### src/rtl/reg_writeback_ctrl.sv
// Register file write-port owner: merges ALU results with buffered
// long-latency results and tracks outstanding destinations for decode stalls.
module reg_writeback_ctrl #(
  parameter int DEPTH = 2
) (
  input  logic        clk,
  input  logic        reset,
  input  logic        alu_valid,
  input  logic [4:0]  alu_dst,
  input  logic [31:0] alu_data,
  input  logic        lu_issue,
  input  logic [4:0]  lu_issue_dst,
  input  logic        lu_done_valid,
  input  logic [4:0]  lu_done_dst,
  input  logic [31:0] lu_done_data,
  output logic        lu_done_ready,
  input  logic [4:0]  dec_src1,
  input  logic [4:0]  dec_src2,
  input  logic [4:0]  dec_dst,
  output logic        hazard_stall,
  output logic        wr_en,
  output logic [4:0]  wr_addr,
  output logic [31:0] wr_data,
  output logic        pending_any
);

  localparam int AW = (DEPTH > 1) ? $clog2(DEPTH) : 1;
  localparam int CW = AW + 1;

  typedef struct packed {
    logic [4:0]  dst;
    logic [31:0] data;
  } ent_t;

  ent_t          mem [DEPTH];
  ent_t          head;
  logic [AW-1:0] rptr;
  logic [AW-1:0] wptr;
  logic [CW-1:0] count;

  logic [31:0] pend;
  logic [31:0] pend_next;
  logic [31:0] set_mask;
  logic [31:0] clr_mask;

  logic alu_win;
  logic fifo_empty;
  logic acc_nz;
  logic pop;
  logic bypass;
  logic push;

  // pend[0] is never set, so index 0 contributes nothing to the stall
  assign hazard_stall = pend[dec_src1] | pend[dec_src2] | pend[dec_dst];

  always_comb begin
    head          = mem[rptr];
    alu_win       = alu_valid && (alu_dst != 5'd0);
    fifo_empty    = (count == '0);
    lu_done_ready = (count < CW'(DEPTH));
    acc_nz        = lu_done_valid && lu_done_ready
                    && (lu_done_dst != 5'd0);
    pop           = !alu_win && !fifo_empty;
    bypass        = !alu_win && fifo_empty && acc_nz;
    push          = acc_nz && !bypass;
    clr_mask      = '0;
    set_mask      = '0;
    if (pop)
      clr_mask[head.dst] = 1'b1;
    else if (bypass)
      clr_mask[lu_done_dst] = 1'b1;
    if (lu_issue)
      set_mask[lu_issue_dst] = 1'b1;
    // set applied after clear so a same-cycle reissue stays pending
    pend_next    = (pend & ~clr_mask) | set_mask;
    pend_next[0] = 1'b0;
  end

  always_ff @(posedge clk) begin
    if (push)
      mem[wptr] <= '{dst: lu_done_dst, data: lu_done_data};
  end

  always_ff @(posedge clk or posedge reset) begin
    if (reset) begin
      rptr        <= '0;
      wptr        <= '0;
      count       <= '0;
      pend        <= '0;
      pending_any <= 1'b0;
    end else begin
      if (push)
        wptr <= wptr + AW'(1);
      if (pop)
        rptr <= rptr + AW'(1);
      count       <= count + CW'(push) - CW'(pop);
      pend        <= pend_next;
      pending_any <= |pend_next;
    end
  end

  always_ff @(posedge clk or posedge reset) begin
    if (reset) begin
      wr_en   <= 1'b0;
      wr_addr <= '0;
      wr_data <= '0;
    end else begin
      unique case (1'b1)
        alu_win: begin
          wr_en   <= 1'b1;
          wr_addr <= alu_dst;
          wr_data <= alu_data;
        end
        pop: begin
          wr_en   <= 1'b1;
          wr_addr <= head.dst;
          wr_data <= head.data;
        end
        bypass: begin
          wr_en   <= 1'b1;
          wr_addr <= lu_done_dst;
          wr_data <= lu_done_data;
        end
        default: wr_en <= 1'b0;
      endcase
    end
  end

endmodule

### config.mk
export PLATFORM = asap7
export DESIGN_NAME = reg_writeback_ctrl
export DESIGN_NICKNAME = d
export VERILOG_FILES = /design/src/rtl/reg_writeback_ctrl.sv
export SDC_FILE = /design/constraint.sdc
export NUM_CORES = 1
export LEC_CHECK = 0
export ABC_AREA = 1
export BUFFER_PORTS_ARGS = -buffer_cell BUFx2_ASAP7_75t_R
export CORE_MARGIN = 2
export CORE_UTILIZATION = 45
export CORNER = WC
export CTS_BUF_LIST = BUFx4_ASAP7_75t_R BUFx8_ASAP7_75t_R BUFx16f_ASAP7_75t_R
export CTS_CLUSTER_SIZE = 40
export DETAILED_ROUTE_END_ITERATION = 8
export HOLD_SLACK_MARGIN = 6.0
export PLACE_DENSITY = 0.76
export SYNTH_ARGS = -nofsm -noshare
export SYNTH_HDL_FRONTEND = slang
export SYNTH_SLANG_ARGS = --single-unit
### constraint.sdc
# times in ps, capacitances in fF
create_clock -name clk -period 1110 [get_ports clk]
set_clock_uncertainty 10 [all_clocks]
set_input_delay 222 -clock clk [delete_from_list [all_inputs] [get_ports clk]]
set_output_delay 222 -clock clk [all_outputs]
set_load 2 [all_outputs]
==> results of run 1 <==
==> sequential cells by signal, summed over array words and instances (netlist names) <==
signal / count
pending_any: 1
wr_data: 32
wr_addr: 5
pend: 31
wptr: 1
wr_en: 1
count: 2
mem: 74
rptr: 1
==> per-stage QoR <==
step                      setup WS, ps  hold slack, ps  util (%)
after floorplan                    358            79.2         -
after global placement             258            84.4      50.2
after detailed placement           250            86.8      50.2
after CTS                          255            77.1      52.7
after global routing               234            80.9      52.7
final                              247            76.6      52.7
==> power groups by stage <==
stage	combinational [mW]	sequential (mW)	clock, mW
2_1_floorplan	0.310	0.278	0
6_report	0.367	0.285	0.164
4_1_cts	0.367	0.285	0.165
5_1_grt	0.386	0.289	0.169
3_5_place_dp	0.365	0.288	0
3_3_place_gp	0.362	0.287	0
==> cell type report <==
type	instances	area, um2	area share (%)
multi-input combinational	786	77.2	48.6
sequential	148	49.6	31.2
inverter	140	6.28	3.95
timing repair buffer	152	11.3	7.11
tap	128	3.73	2.35
tie	74	3.24	2.04
clock inverter	8	0.685	0.431
clock buffer	24	6.82	4.29
==> cells by family after synthesis <==
logic type | count (synthesis) | synth area share (%)
flip-flops | 148 | 36.0
XOR/XNOR | 4 | 0.465
AO/OA/AOI/OAI | 372 | 28.5
buffers and inverters | 202 | 7.98
other | 1 | 0.0317
AND/OR/NAND/NOR | 410 | 27.0
==> layer usage <==
layer  global-route usage [%]  routed length (um)  vias up
M6                          0                   0        0
M4                       3.64                 392      123
M2                       18.0                1170     5692
M1                          -                   -     4073
M3                       17.8                1650      719
M5                       2.52                 135        0
M7                          0                   0        -
==> Yosys cell counts, drive strengths merged <==
master	instances
AO21	182
NOR2	152
INV	140
NAND2	130
DFFASRHQN	74
DFFHQN	74
AND2	63
AOI21	63
BUF	62
AND3	46
OA22	25
AO32	22
OAI21	20
OA21	19
OA211	18
AO221	16
NAND3	13
OAI22	5
XOR2	4
NOR3	3
OR3	3
AOI221	2
TIEHI	1
==> critical path, cell delays in order <==
cell and delay, ps:
BUFx2 56, INVx1 88, AO21x1 56, AO21x1 34
AO21x1 32, AO21x1 34, NAND2x1 24, OAI21x1 21
NAND3x1 26, BUFx2 35
==> worst max path at each step <==
stage	startpoint	to	slack, ps	cells after the start
finish	dec_src1[0]	hazard_stall	247	10
global route	dec_src1[0]	hazard_stall	234	10
CTS	dec_src1[0]	hazard_stall	255	10
detailed placement	lu_done_dst[3]	wr_data[21]	250	9
global placement	dec_src1[0]	hazard_stall	258	10
floorplan	dec_src2[0]	hazard_stall	358	10
==> reports/metrics.cfg, run 1 <==
[pwr]
power.share.clock_pct=20.1
internal_power_uw=504
power_leakage_nw=1580
power_frac_seq_pct=34.9
power_frac_comb_pct=45.0
p_per_area_nw_per_um2=5130
peakVddDrop_mv=1.68
net-switching-power_uw=310
p_sw_share_pct=38.0
power_uw=816

[timing]
slew_violations=0
finalHoldViolCount=0
rsz0062_at_grt=false
final.setup.tns_ps=0
worst_pin_slew_ps=278
fmax_mhz=1160
fin_crit_sh_pct=77.8
period_needed_ps=863
max_slew_margin_pct=13.1
setup_viol=0

[worst_hold_path]
hold_path_startpoint=count[0]
holdPathStages=1
hp-class=flop to flop
worstHoldEndpoint=count[1]

[setup_path]
cp-end-kind=primary output
critPathMaxFanout=17
crit_type=input pin to primary output
rr_worst_depth=8
cp.arrival_ps=631
reg2reg_to=mem[0][19]
required_ps=878
start_kind=input pin
regToRegSetupSlack_ps=403
reg2reg_from=count[1]

[placed_design]
port-buffer-count=139
place_area_um2=151
routabilityCongestion=0.595
dp.cells=1428
dpl.hpwl_um=2500

[synth]
yosys-top-cells-area=DFFASRHQNx1 20%, DFFHQNx1 16%, AO21x1 12%
synth_top_cell_area_share_pct=20.3
seq_area_frac_synth_pct=36.0
synth_area_per_cell_um2=0.121
synth_cell_types=29
synth_seq_cells=148
syn-cell-area_um2=138
syn_inst=1137
ys_warn_count=1
synth.largest_area_cell=DFFASRHQNx1

[global_routing]
grt_max_degree=65
grt_use_total_pct=8.63
grt_first_pass_wirelength_um=5080
grt_overflow=0
grt_pass1_vias=9584

[finish]
layout_commonest_cell=AO21x1
fillCellCount=1535
final_cell_mix=182 x AO21x1, 151 x NOR2x1, 147 x BUFx2
fin_cells=1460
nets=1418
area_delta_synth_final_pct=15.2
drive_gt1_share_pct=24.5
num_antenna_cells=0
fin_area_um2=159

[clock_tree]
numClockSinks=148
clk_path_buf_depth=2
cts_root_buffer=BUFx4
clkLatencyLatePin_ps=160
cts_resized=0
cts.htree.levels=4
postCtsSetupBuffers=0
cts_tree=built
hold_buffers=0
numCtsBuffers=17
clkSlewWorstSetupHoldPaths_ps=21

[routing]
antenna_left=0
drc_errors=0
vias_per_cell=7.27
firstDrtPassIters=4
drt_iter0_drc=260
avgRoutedWirePerCell_um=2.29
routed_wirelength_um=3350
vias=10607

[floorplan]
io-pin-count=140
die_y_um=21.5
start_util_pct=45.8
dieArea_um2=463
num_rows=64
fp.dieW_um=21.5
core_um2=301

[outcome]
status=complete, no violations

[job]
maxCapViolCount=0

(Power assumes the default switching activity.)
==> run 2, diff against run 1 <==
--- a/config.mk
+++ b/config.mk
@@ -5,7 +5,7 @@
 export SDC_FILE = /design/constraint.sdc
 export NUM_CORES = 1
 export LEC_CHECK = 0
-export ABC_AREA = 1
+export ABC_AREA = 0
 export BUFFER_PORTS_ARGS = -buffer_cell BUFx2_ASAP7_75t_R
 export CORE_MARGIN = 2
 export CORE_UTILIZATION = 45
@@ -14,7 +14,7 @@
 export CTS_CLUSTER_SIZE = 40
 export DETAILED_ROUTE_END_ITERATION = 8
 export HOLD_SLACK_MARGIN = 6.0
-export PLACE_DENSITY = 0.76
+export PLACE_DENSITY = 0.77
 export SYNTH_ARGS = -nofsm -noshare
 export SYNTH_HDL_FRONTEND = slang
 export SYNTH_SLANG_ARGS = --single-unit
==> constraint.sdc (replaced) <==
# times in ps, capacitances in fF
create_clock -name clk -period 810 [get_ports clk]
set_clock_uncertainty 10 [all_clocks]
set_input_delay 162 -clock clk [delete_from_list [all_inputs] [get_ports clk]]
set_output_delay 162 -clock clk [all_outputs]
set_load 2 [all_outputs]
==> reports/metrics.cfg, run 2 <==
[setup_path]
cpMaxStageDelayCell=DFFASRHQNx1
rr_worst_depth=8  ; unchanged
path_delay_family=compound AO/OA/AOI/OAI gates
critical-path-max-stage-delay_ps=128  ; +40 ps
critPathMaxFanout=4  ; -13
cp-end-kind=primary output
required_ps=638  ; -240 ps
start_kind=flop
cp_num_buf_inv=1  ; -2
reg2reg_from=rptr
regToRegSetupSlack_ps=129  ; -273 ps
crit_type=flop to primary output
cp.arrival_ps=591  ; -40 ps
reg2reg_to=pending_any
crit_chain=NAND2x1, OA211x2, OR3x1, OA211x2, OR3x1, AO221x1, BUFx2

[clock_tree]
cts.htree.levels=4  ; unchanged
clkSlewWorstSetupHoldPaths_ps=23  ; +2 ps
hold_buffers=0  ; unchanged
cts_root_buffer=BUFx4
numCtsBuffers=17  ; unchanged
clk_path_buf_depth=2  ; unchanged
numClockSinks=148  ; unchanged
clkLatencyLatePin_ps=158  ; -2 ps
cts_resized=0  ; unchanged
postCtsSetupBuffers=0  ; unchanged
cts_tree=built

[global_routing]
grt_pass1_vias=8537  ; -11%
use_m4_pct=4.12  ; +0.47 points
grt_use_total_pct=8.58  ; -0.051 points
grt_first_pass_wirelength_um=4610  ; -9.3%
gr-usage-m2_pct=19.0  ; +0.94 points
grt_max_degree=54  ; -17%
grt_use_m3_pct=16.6  ; -1.2 points
grt-busiest-layer=M2
grt_overflow=0  ; unchanged

[finish]
layout_commonest_cell=BUFx2
area_delta_synth_final_pct=17.8
final_cell_mix=150 x BUFx2, 130 x INVx1, 119 x NAND2x1
nets=1250  ; -12%
largest_reg_flops=74  ; unchanged
num_antenna_cells=0  ; unchanged
top_regs=mem: 74 flops, wr_data: 32 flops, pend: 31 flops
regMostFlops=mem
drive_gt1_share_pct=28.5  ; +4.0 points
fin_cells=1284  ; -12%

[pwr]
p_sw_share_pct=34.9  ; -3.1 points
power_frac_comb_pct=40.9  ; -4.1 points
peakVddDrop_mv=2.50  ; +49%
internal_power_uw=684  ; +36%
power.share.clock_pct=21.5  ; +1.4 points
power_leakage_nw=1400  ; -11%
net-switching-power_uw=368  ; +19%
p_per_area_nw_per_um2=7290  ; +42%
power_frac_seq_pct=37.5  ; +2.6 points

[synth]
synth_seq_cells=148  ; unchanged
syn_inst=964  ; -15%
synth_comb_area_leader=compound AO/OA/AOI/OAI gates
synth_xor_area_share_pct=0.392  ; -0.073 points
postSynth.asyncResetShare_pct=50.0  ; unchanged
synth_compound_area_share_pct=29.0  ; +0.45 points
ys_warn_count=1  ; unchanged
synth.largest_area_cell=DFFASRHQNx1
syn-cell-area_um2=123  ; -11%
yosysMostFrequentCell=INVx1
synth_area_per_cell_um2=0.127  ; +5.0%
seq_area_frac_synth_pct=40.4  ; +4.5 points
synthAdderAreaFrac_pct=0  ; unchanged
synthSimpleGateAreaFrac_pct=21.4  ; -5.6 points
synth_common_cells=132 x INVx1, 119 x NAND2x1, 114 x AO21x1, 79 x NOR2x1
synth_cell_types=30  ; +3.4%
yosys-top-cells-area=DFFASRHQNx1 23%, DFFHQNx1 18%, NAND2x1 8.5%
synth_top_cell_area_share_pct=22.9  ; +2.5 points
synth_ff_type=DFFHQNx1

[placed_design]
dp.cells=1252  ; -12%
dpl.hpwl_um=2240  ; -10%
port-buffer-count=139  ; unchanged
routabilityCongestion=0.591  ; -0.69%

[worst_hold_path]
worstHoldEndpoint=mem[1][17]
hold_path_startpoint=lu_done_data[17]
holdPathStages=2  ; +1
hp-class=input pin to flop

[routing]
vias=9713  ; -8.4%
antenna_left=0  ; unchanged
vias_per_cell=7.56  ; +4.1%
drt_iter0_drc=363  ; +40%
firstDrtPassIters=4  ; unchanged
avgRoutedWirePerCell_um=2.36  ; +3.1%
wl_m3_um=1410  ; -14%
dr_wl_m4_um=455  ; +16%
wl_m2_um=1040  ; -10%
drc_errors=0  ; unchanged
routed_wirelength_um=3040  ; -9.3%

[timing]
setup_viol=0  ; unchanged
slew_violations=0  ; unchanged
rsz0062_at_grt=false
fin_crit_sh_pct=94.2
period_needed_ps=763
final.setup.tns_ps=0  ; unchanged
max_slew_margin_pct=16.3  ; +3.2 points
finalHoldViolCount=0  ; unchanged
worst_pin_slew_ps=268  ; -10.4 ps
fmax_mhz=1310
fin_hold_ws_ps=28.4  ; -48.2 ps

[floorplan]
io-pin-count=140  ; unchanged
core_um2=266  ; -12%
fp.dieW_um=20.5  ; -4.6%
dieArea_um2=421  ; -9.0%
start_util_pct=46.2  ; +0.39 points
die_y_um=20.5  ; -4.6%
num_rows=60  ; -6.3%

[job]
maxCapViolCount=0  ; unchanged

[outcome]
status=complete, no violations

==> run 2: area by class of cell <==
cell class / instances / area (um2)
multi-input combinational: 617 / 62.3
clock buffer: 22 / 6.62
timing repair buffer: 161 / 12.3
fill: 1343 / 121
clock inverter: 10 / 1.17
sequential: 148 / 49.6
tap: 120 / 3.50
tie: 74 / 3.24
inverter: 132 / 5.83
==> run 2: per-layer routing <==
layer | share of wire [%] | vias to the layer above
M1 | - | 3645
M2 | 34 | 5184
M3 | 47 | 777
M4 | 15 | 105
M5 | 4.0 | 2
M6 | 0 | 0
M7 | 0 | -
==> run 2: power by group through the flow <==
stage / logic [mW] / clock network [mW] / registers (mW)
final: 0.431 / 0.227 / 0.396
after global routing: 0.454 / 0.235 / 0.400
after CTS: 0.431 / 0.229 / 0.395
after detailed placement: 0.429 / 0 / 0.398
after global placement: 0.425 / 0 / 0.398
after floorplan: 0.362 / 0 / 0.383
==> run 2: kinds of logic after synthesis <==
family	after synthesis
other	1
AO/OA/AOI/OAI	317
buffers and inverters	198
AND/OR/NAND/NOR	297
flip-flops	148
XOR/XNOR	3
==> run 2: metrics by stage <==
| stage | instance area, um2 | utilization, % | power [mW] | worst slack [ps] |
|---|---|---|---|---|
| 3_5_place_dp | 137 | 51.4 | 0.827 | 71.0 |
| 5_1_grt | 145 | 54.4 | 1.09 | 32.1 |
| 6_report | 145 | 54.4 | 1.05 | 47.1 |
| 3_3_place_gp | 137 | 51.4 | 0.823 | 75.3 |
| 2_1_floorplan | 126 | - | 0.745 | 116 |
| 4_1_cts | 145 | 54.4 | 1.05 | 47.0 |
==> run 2: worst max-delay path by stage <==
stage | depth (start not counted) | end | start | slack [ps]
after global placement | 10 | hazard_stall | dec_src1[0] | 75
after global routing | 7 | hazard_stall | pend[10] | 32
after CTS | 8 | hazard_stall | pend[22] | 47
final | 7 | hazard_stall | pend[10] | 47
after detailed placement | 9 | pending_any | alu_dst[2] | 71
after floorplan | 10 | pending_any | alu_dst[2] | 116
==> run 2: worst reg2reg max path, delay by kind of cell, from the launching register on <==
kind | cells | stage delay, ps
AOI/OAI and AO/OA | 3 | 151
buffers and inverters | 1 | 76
DFF | 1 | 155
and+or+nand+nor | 4 | 273
==> run 3, diff against run 2 <==
--- a/config.mk
+++ b/config.mk
@@ -14,7 +14,7 @@
 export CTS_CLUSTER_SIZE = 40
 export DETAILED_ROUTE_END_ITERATION = 8
 export HOLD_SLACK_MARGIN = 6.0
-export PLACE_DENSITY = 0.77
+export PLACE_DENSITY = 0.66
 export SYNTH_ARGS = -nofsm -noshare
 export SYNTH_HDL_FRONTEND = slang
 export SYNTH_SLANG_ARGS = --single-unit
==> reports/metrics.cfg, run 3 (synthesis results as in run 2) <==
[clock_tree]
numClockSinks=148  ; unchanged
cts_tree=built
cts_resized=0  ; unchanged
clkLatencyLatePin_ps=160  ; +2 ps
clkSlewWorstSetupHoldPaths_ps=22  ; about the same
numCtsBuffers=17  ; unchanged
clk_path_buf_depth=2  ; unchanged
cts.htree.levels=4  ; unchanged
postCtsSetupBuffers=0  ; unchanged
hold_buffers=0  ; unchanged
cts_root_buffer=BUFx4

[finish]
regArea_um2=49.6  ; unchanged
num_antenna_cells=0  ; unchanged
fillCellCount=1437  ; +7.0%
multi_input_area_um2=62.3  ; unchanged
final_cell_mix=145 x BUFx2, 130 x INVx1, 119 x NAND2x1
regMostFlops=mem
largest_reg_flops=74  ; unchanged
area_delta_synth_final_pct=16.8
nets=1243  ; -0.56%
layout_commonest_cell=BUFx2
fin_area_um2=143  ; -0.87%
drive_gt1_share_pct=28.1  ; -0.43 points
top_regs=mem: 74 flops, wr_data: 32 flops, pend: 31 flops
final_util_pct=53.9  ; -0.47 points

[worst_hold_path]
hp-class=input pin to asynchronous set/reset pin

[timing]
finalHoldViolCount=0  ; unchanged
max_slew_margin_pct=21.6  ; +5.3 points
fmax_mhz=1300  ; -0.51%
fin_crit_sh_pct=94.7  ; +0.48 points
period_needed_ps=767  ; +3.92 ps
setup_viol=0  ; unchanged
worst_pin_slew_ps=251  ; -16.9 ps
rsz0062_at_grt=false
slew_violations=0  ; unchanged
final.setup.tns_ps=0  ; unchanged

[pwr]
power_leakage_nw=1360  ; -2.5%
power_frac_comb_pct=41.4  ; +0.5 points
peakVddDrop_mv=2.37  ; -5.3%
power_mw=1.03  ; -2.0%
power_frac_seq_pct=38.3  ; +0.8 points
power.share.clock_pct=20.3  ; -1.2 points
internal_power_uw=664  ; -2.9%
net-switching-power_uw=367  ; -0.17%
p_sw_share_pct=35.6  ; +0.64 points
p_per_area_nw_per_um2=7210  ; -1.1%

[global_routing]
grt-busiest-layer=M2
grt_use_total_pct=8.63  ; +0.049 points
grt_overflow=0  ; unchanged
grt_pass1_vias=8345  ; -2.2%
grt_first_pass_wirelength_um=4600  ; -0.15%
use_m4_pct=3.65  ; -0.47 points
gr-usage-m2_pct=18.7  ; -0.23 points
grt_use_m3_pct=17.1  ; +0.50 points
grt_max_degree=75  ; +39%

[setup_path]
cp-end-kind=primary output
regToRegSetupSlack_ps=147  ; +18 ps
crit_type=flop to primary output
required_ps=638  ; about the same
start_kind=flop
critPathMaxFanout=4  ; unchanged
cp.arrival_ps=595  ; +4 ps

[floorplan]
io-pin-count=140  ; unchanged
dieArea_um2=421  ; unchanged
core_um2=266  ; unchanged
fp.dieW_um=20.5  ; unchanged
num_rows=60  ; unchanged
start_util_pct=46.2  ; unchanged
die_y_um=20.5  ; unchanged

[routing]
routed_wirelength_um=3060  ; +0.92%
firstDrtPassIters=4  ; unchanged
drc_errors=0  ; unchanged
antenna_left=0  ; unchanged
avgRoutedWirePerCell_um=2.40  ; +1.5%
vias=9573  ; -1.4%
drt_iter0_drc=450  ; +24%
vias_per_cell=7.50  ; -0.90%

[placed_design]
port-buffer-count=139  ; unchanged
place_area_um2=136  ; -0.54%
dpl.hpwl_um=2230  ; -0.55%
routabilityCongestion=0.610  ; +3.2%

[outcome]
status=complete, no violations

[job]
maxCapViolCount=0  ; unchanged

run 3: cell types whose count changed in the layout (fill, tap and decap cells not counted), moves of 3 or more:
cell / before / now
BUFx6f: 6 / 1
BUFx5: 1 / 4
BUFx16f: 20 / 17
BUFx2: 150 / 145
run 3: cell type report:
| cell class | count | area share, % |
|---|---|---|
| sequential | 148 | 34.6 |
| timing repair buffer | 154 | 8.05 |
| clock inverter | 13 | 1.13 |
| inverter | 132 | 4.07 |
| multi-input combinational | 617 | 43.5 |
| tie | 74 | 2.26 |
| tap | 120 | 2.44 |
| clock buffer | 19 | 3.95 |
run 3: power groups by stage:
stage / Clock, mW / Combinational [mW] / Sequential, mW
floorplan: 0 / 0.362 / 0.383
global placement: 0 / 0.424 / 0.400
detailed placement: 0 / 0.426 / 0.400
CTS: 0.211 / 0.427 / 0.396
global route: 0.218 / 0.450 / 0.402
finish: 0.210 / 0.427 / 0.396
run 3: routing by layer:
| metal | vias up | routed length [um] | part of all wire (%) |
|---|---|---|---|
| M1 | 3631 | - | - |
| M4 | 108 | 342 | 11 |
| M6 | 0 | 0 | 0 |
| M3 | 634 | 1480 | 48 |
| M5 | 0 | 146 | 4.8 |
| M7 | - | 0 | 0 |
| M2 | 5200 | 1100 | 36 |
run 3: path summary, 6_finish.rpt:
path / startpoint / endpoint / depth (start not counted)
min in group clk: lu_done_data[16] / mem[1][16] / 2
hold / removal: reset / wr_data[26] / 2
max in group asynchronous: reset / pend[27] / 3
setup / recovery: pend[27] / hazard_stall / 8
setup reg to reg: rptr / pending_any / 8
hold reg to reg: wr_addr[3] / wr_addr[3] / 2
run 3: stage by stage:
stage	setup slack (ps)	std cells	hold WS [ps]
6_report	43.2	1277	23.6
5_1_grt	29.8	1277	20.8
4_1_cts	43.9	1277	25.6
3_5_place_dp	50.4	1245	92.6
3_3_place_gp	56.6	1245	92.3
2_1_floorplan	116	1037	90.4
run 3: worst max-delay path, cell delays in order, from the launching register on:
cell and delay [ps]:
DFFASRHQNx1 129, NAND2x1 23, OA211x2 60, OR3x1 46
AND3x1 26, OR3x1 44, OA21x2 27, AO221x1 45
BUFx2 34
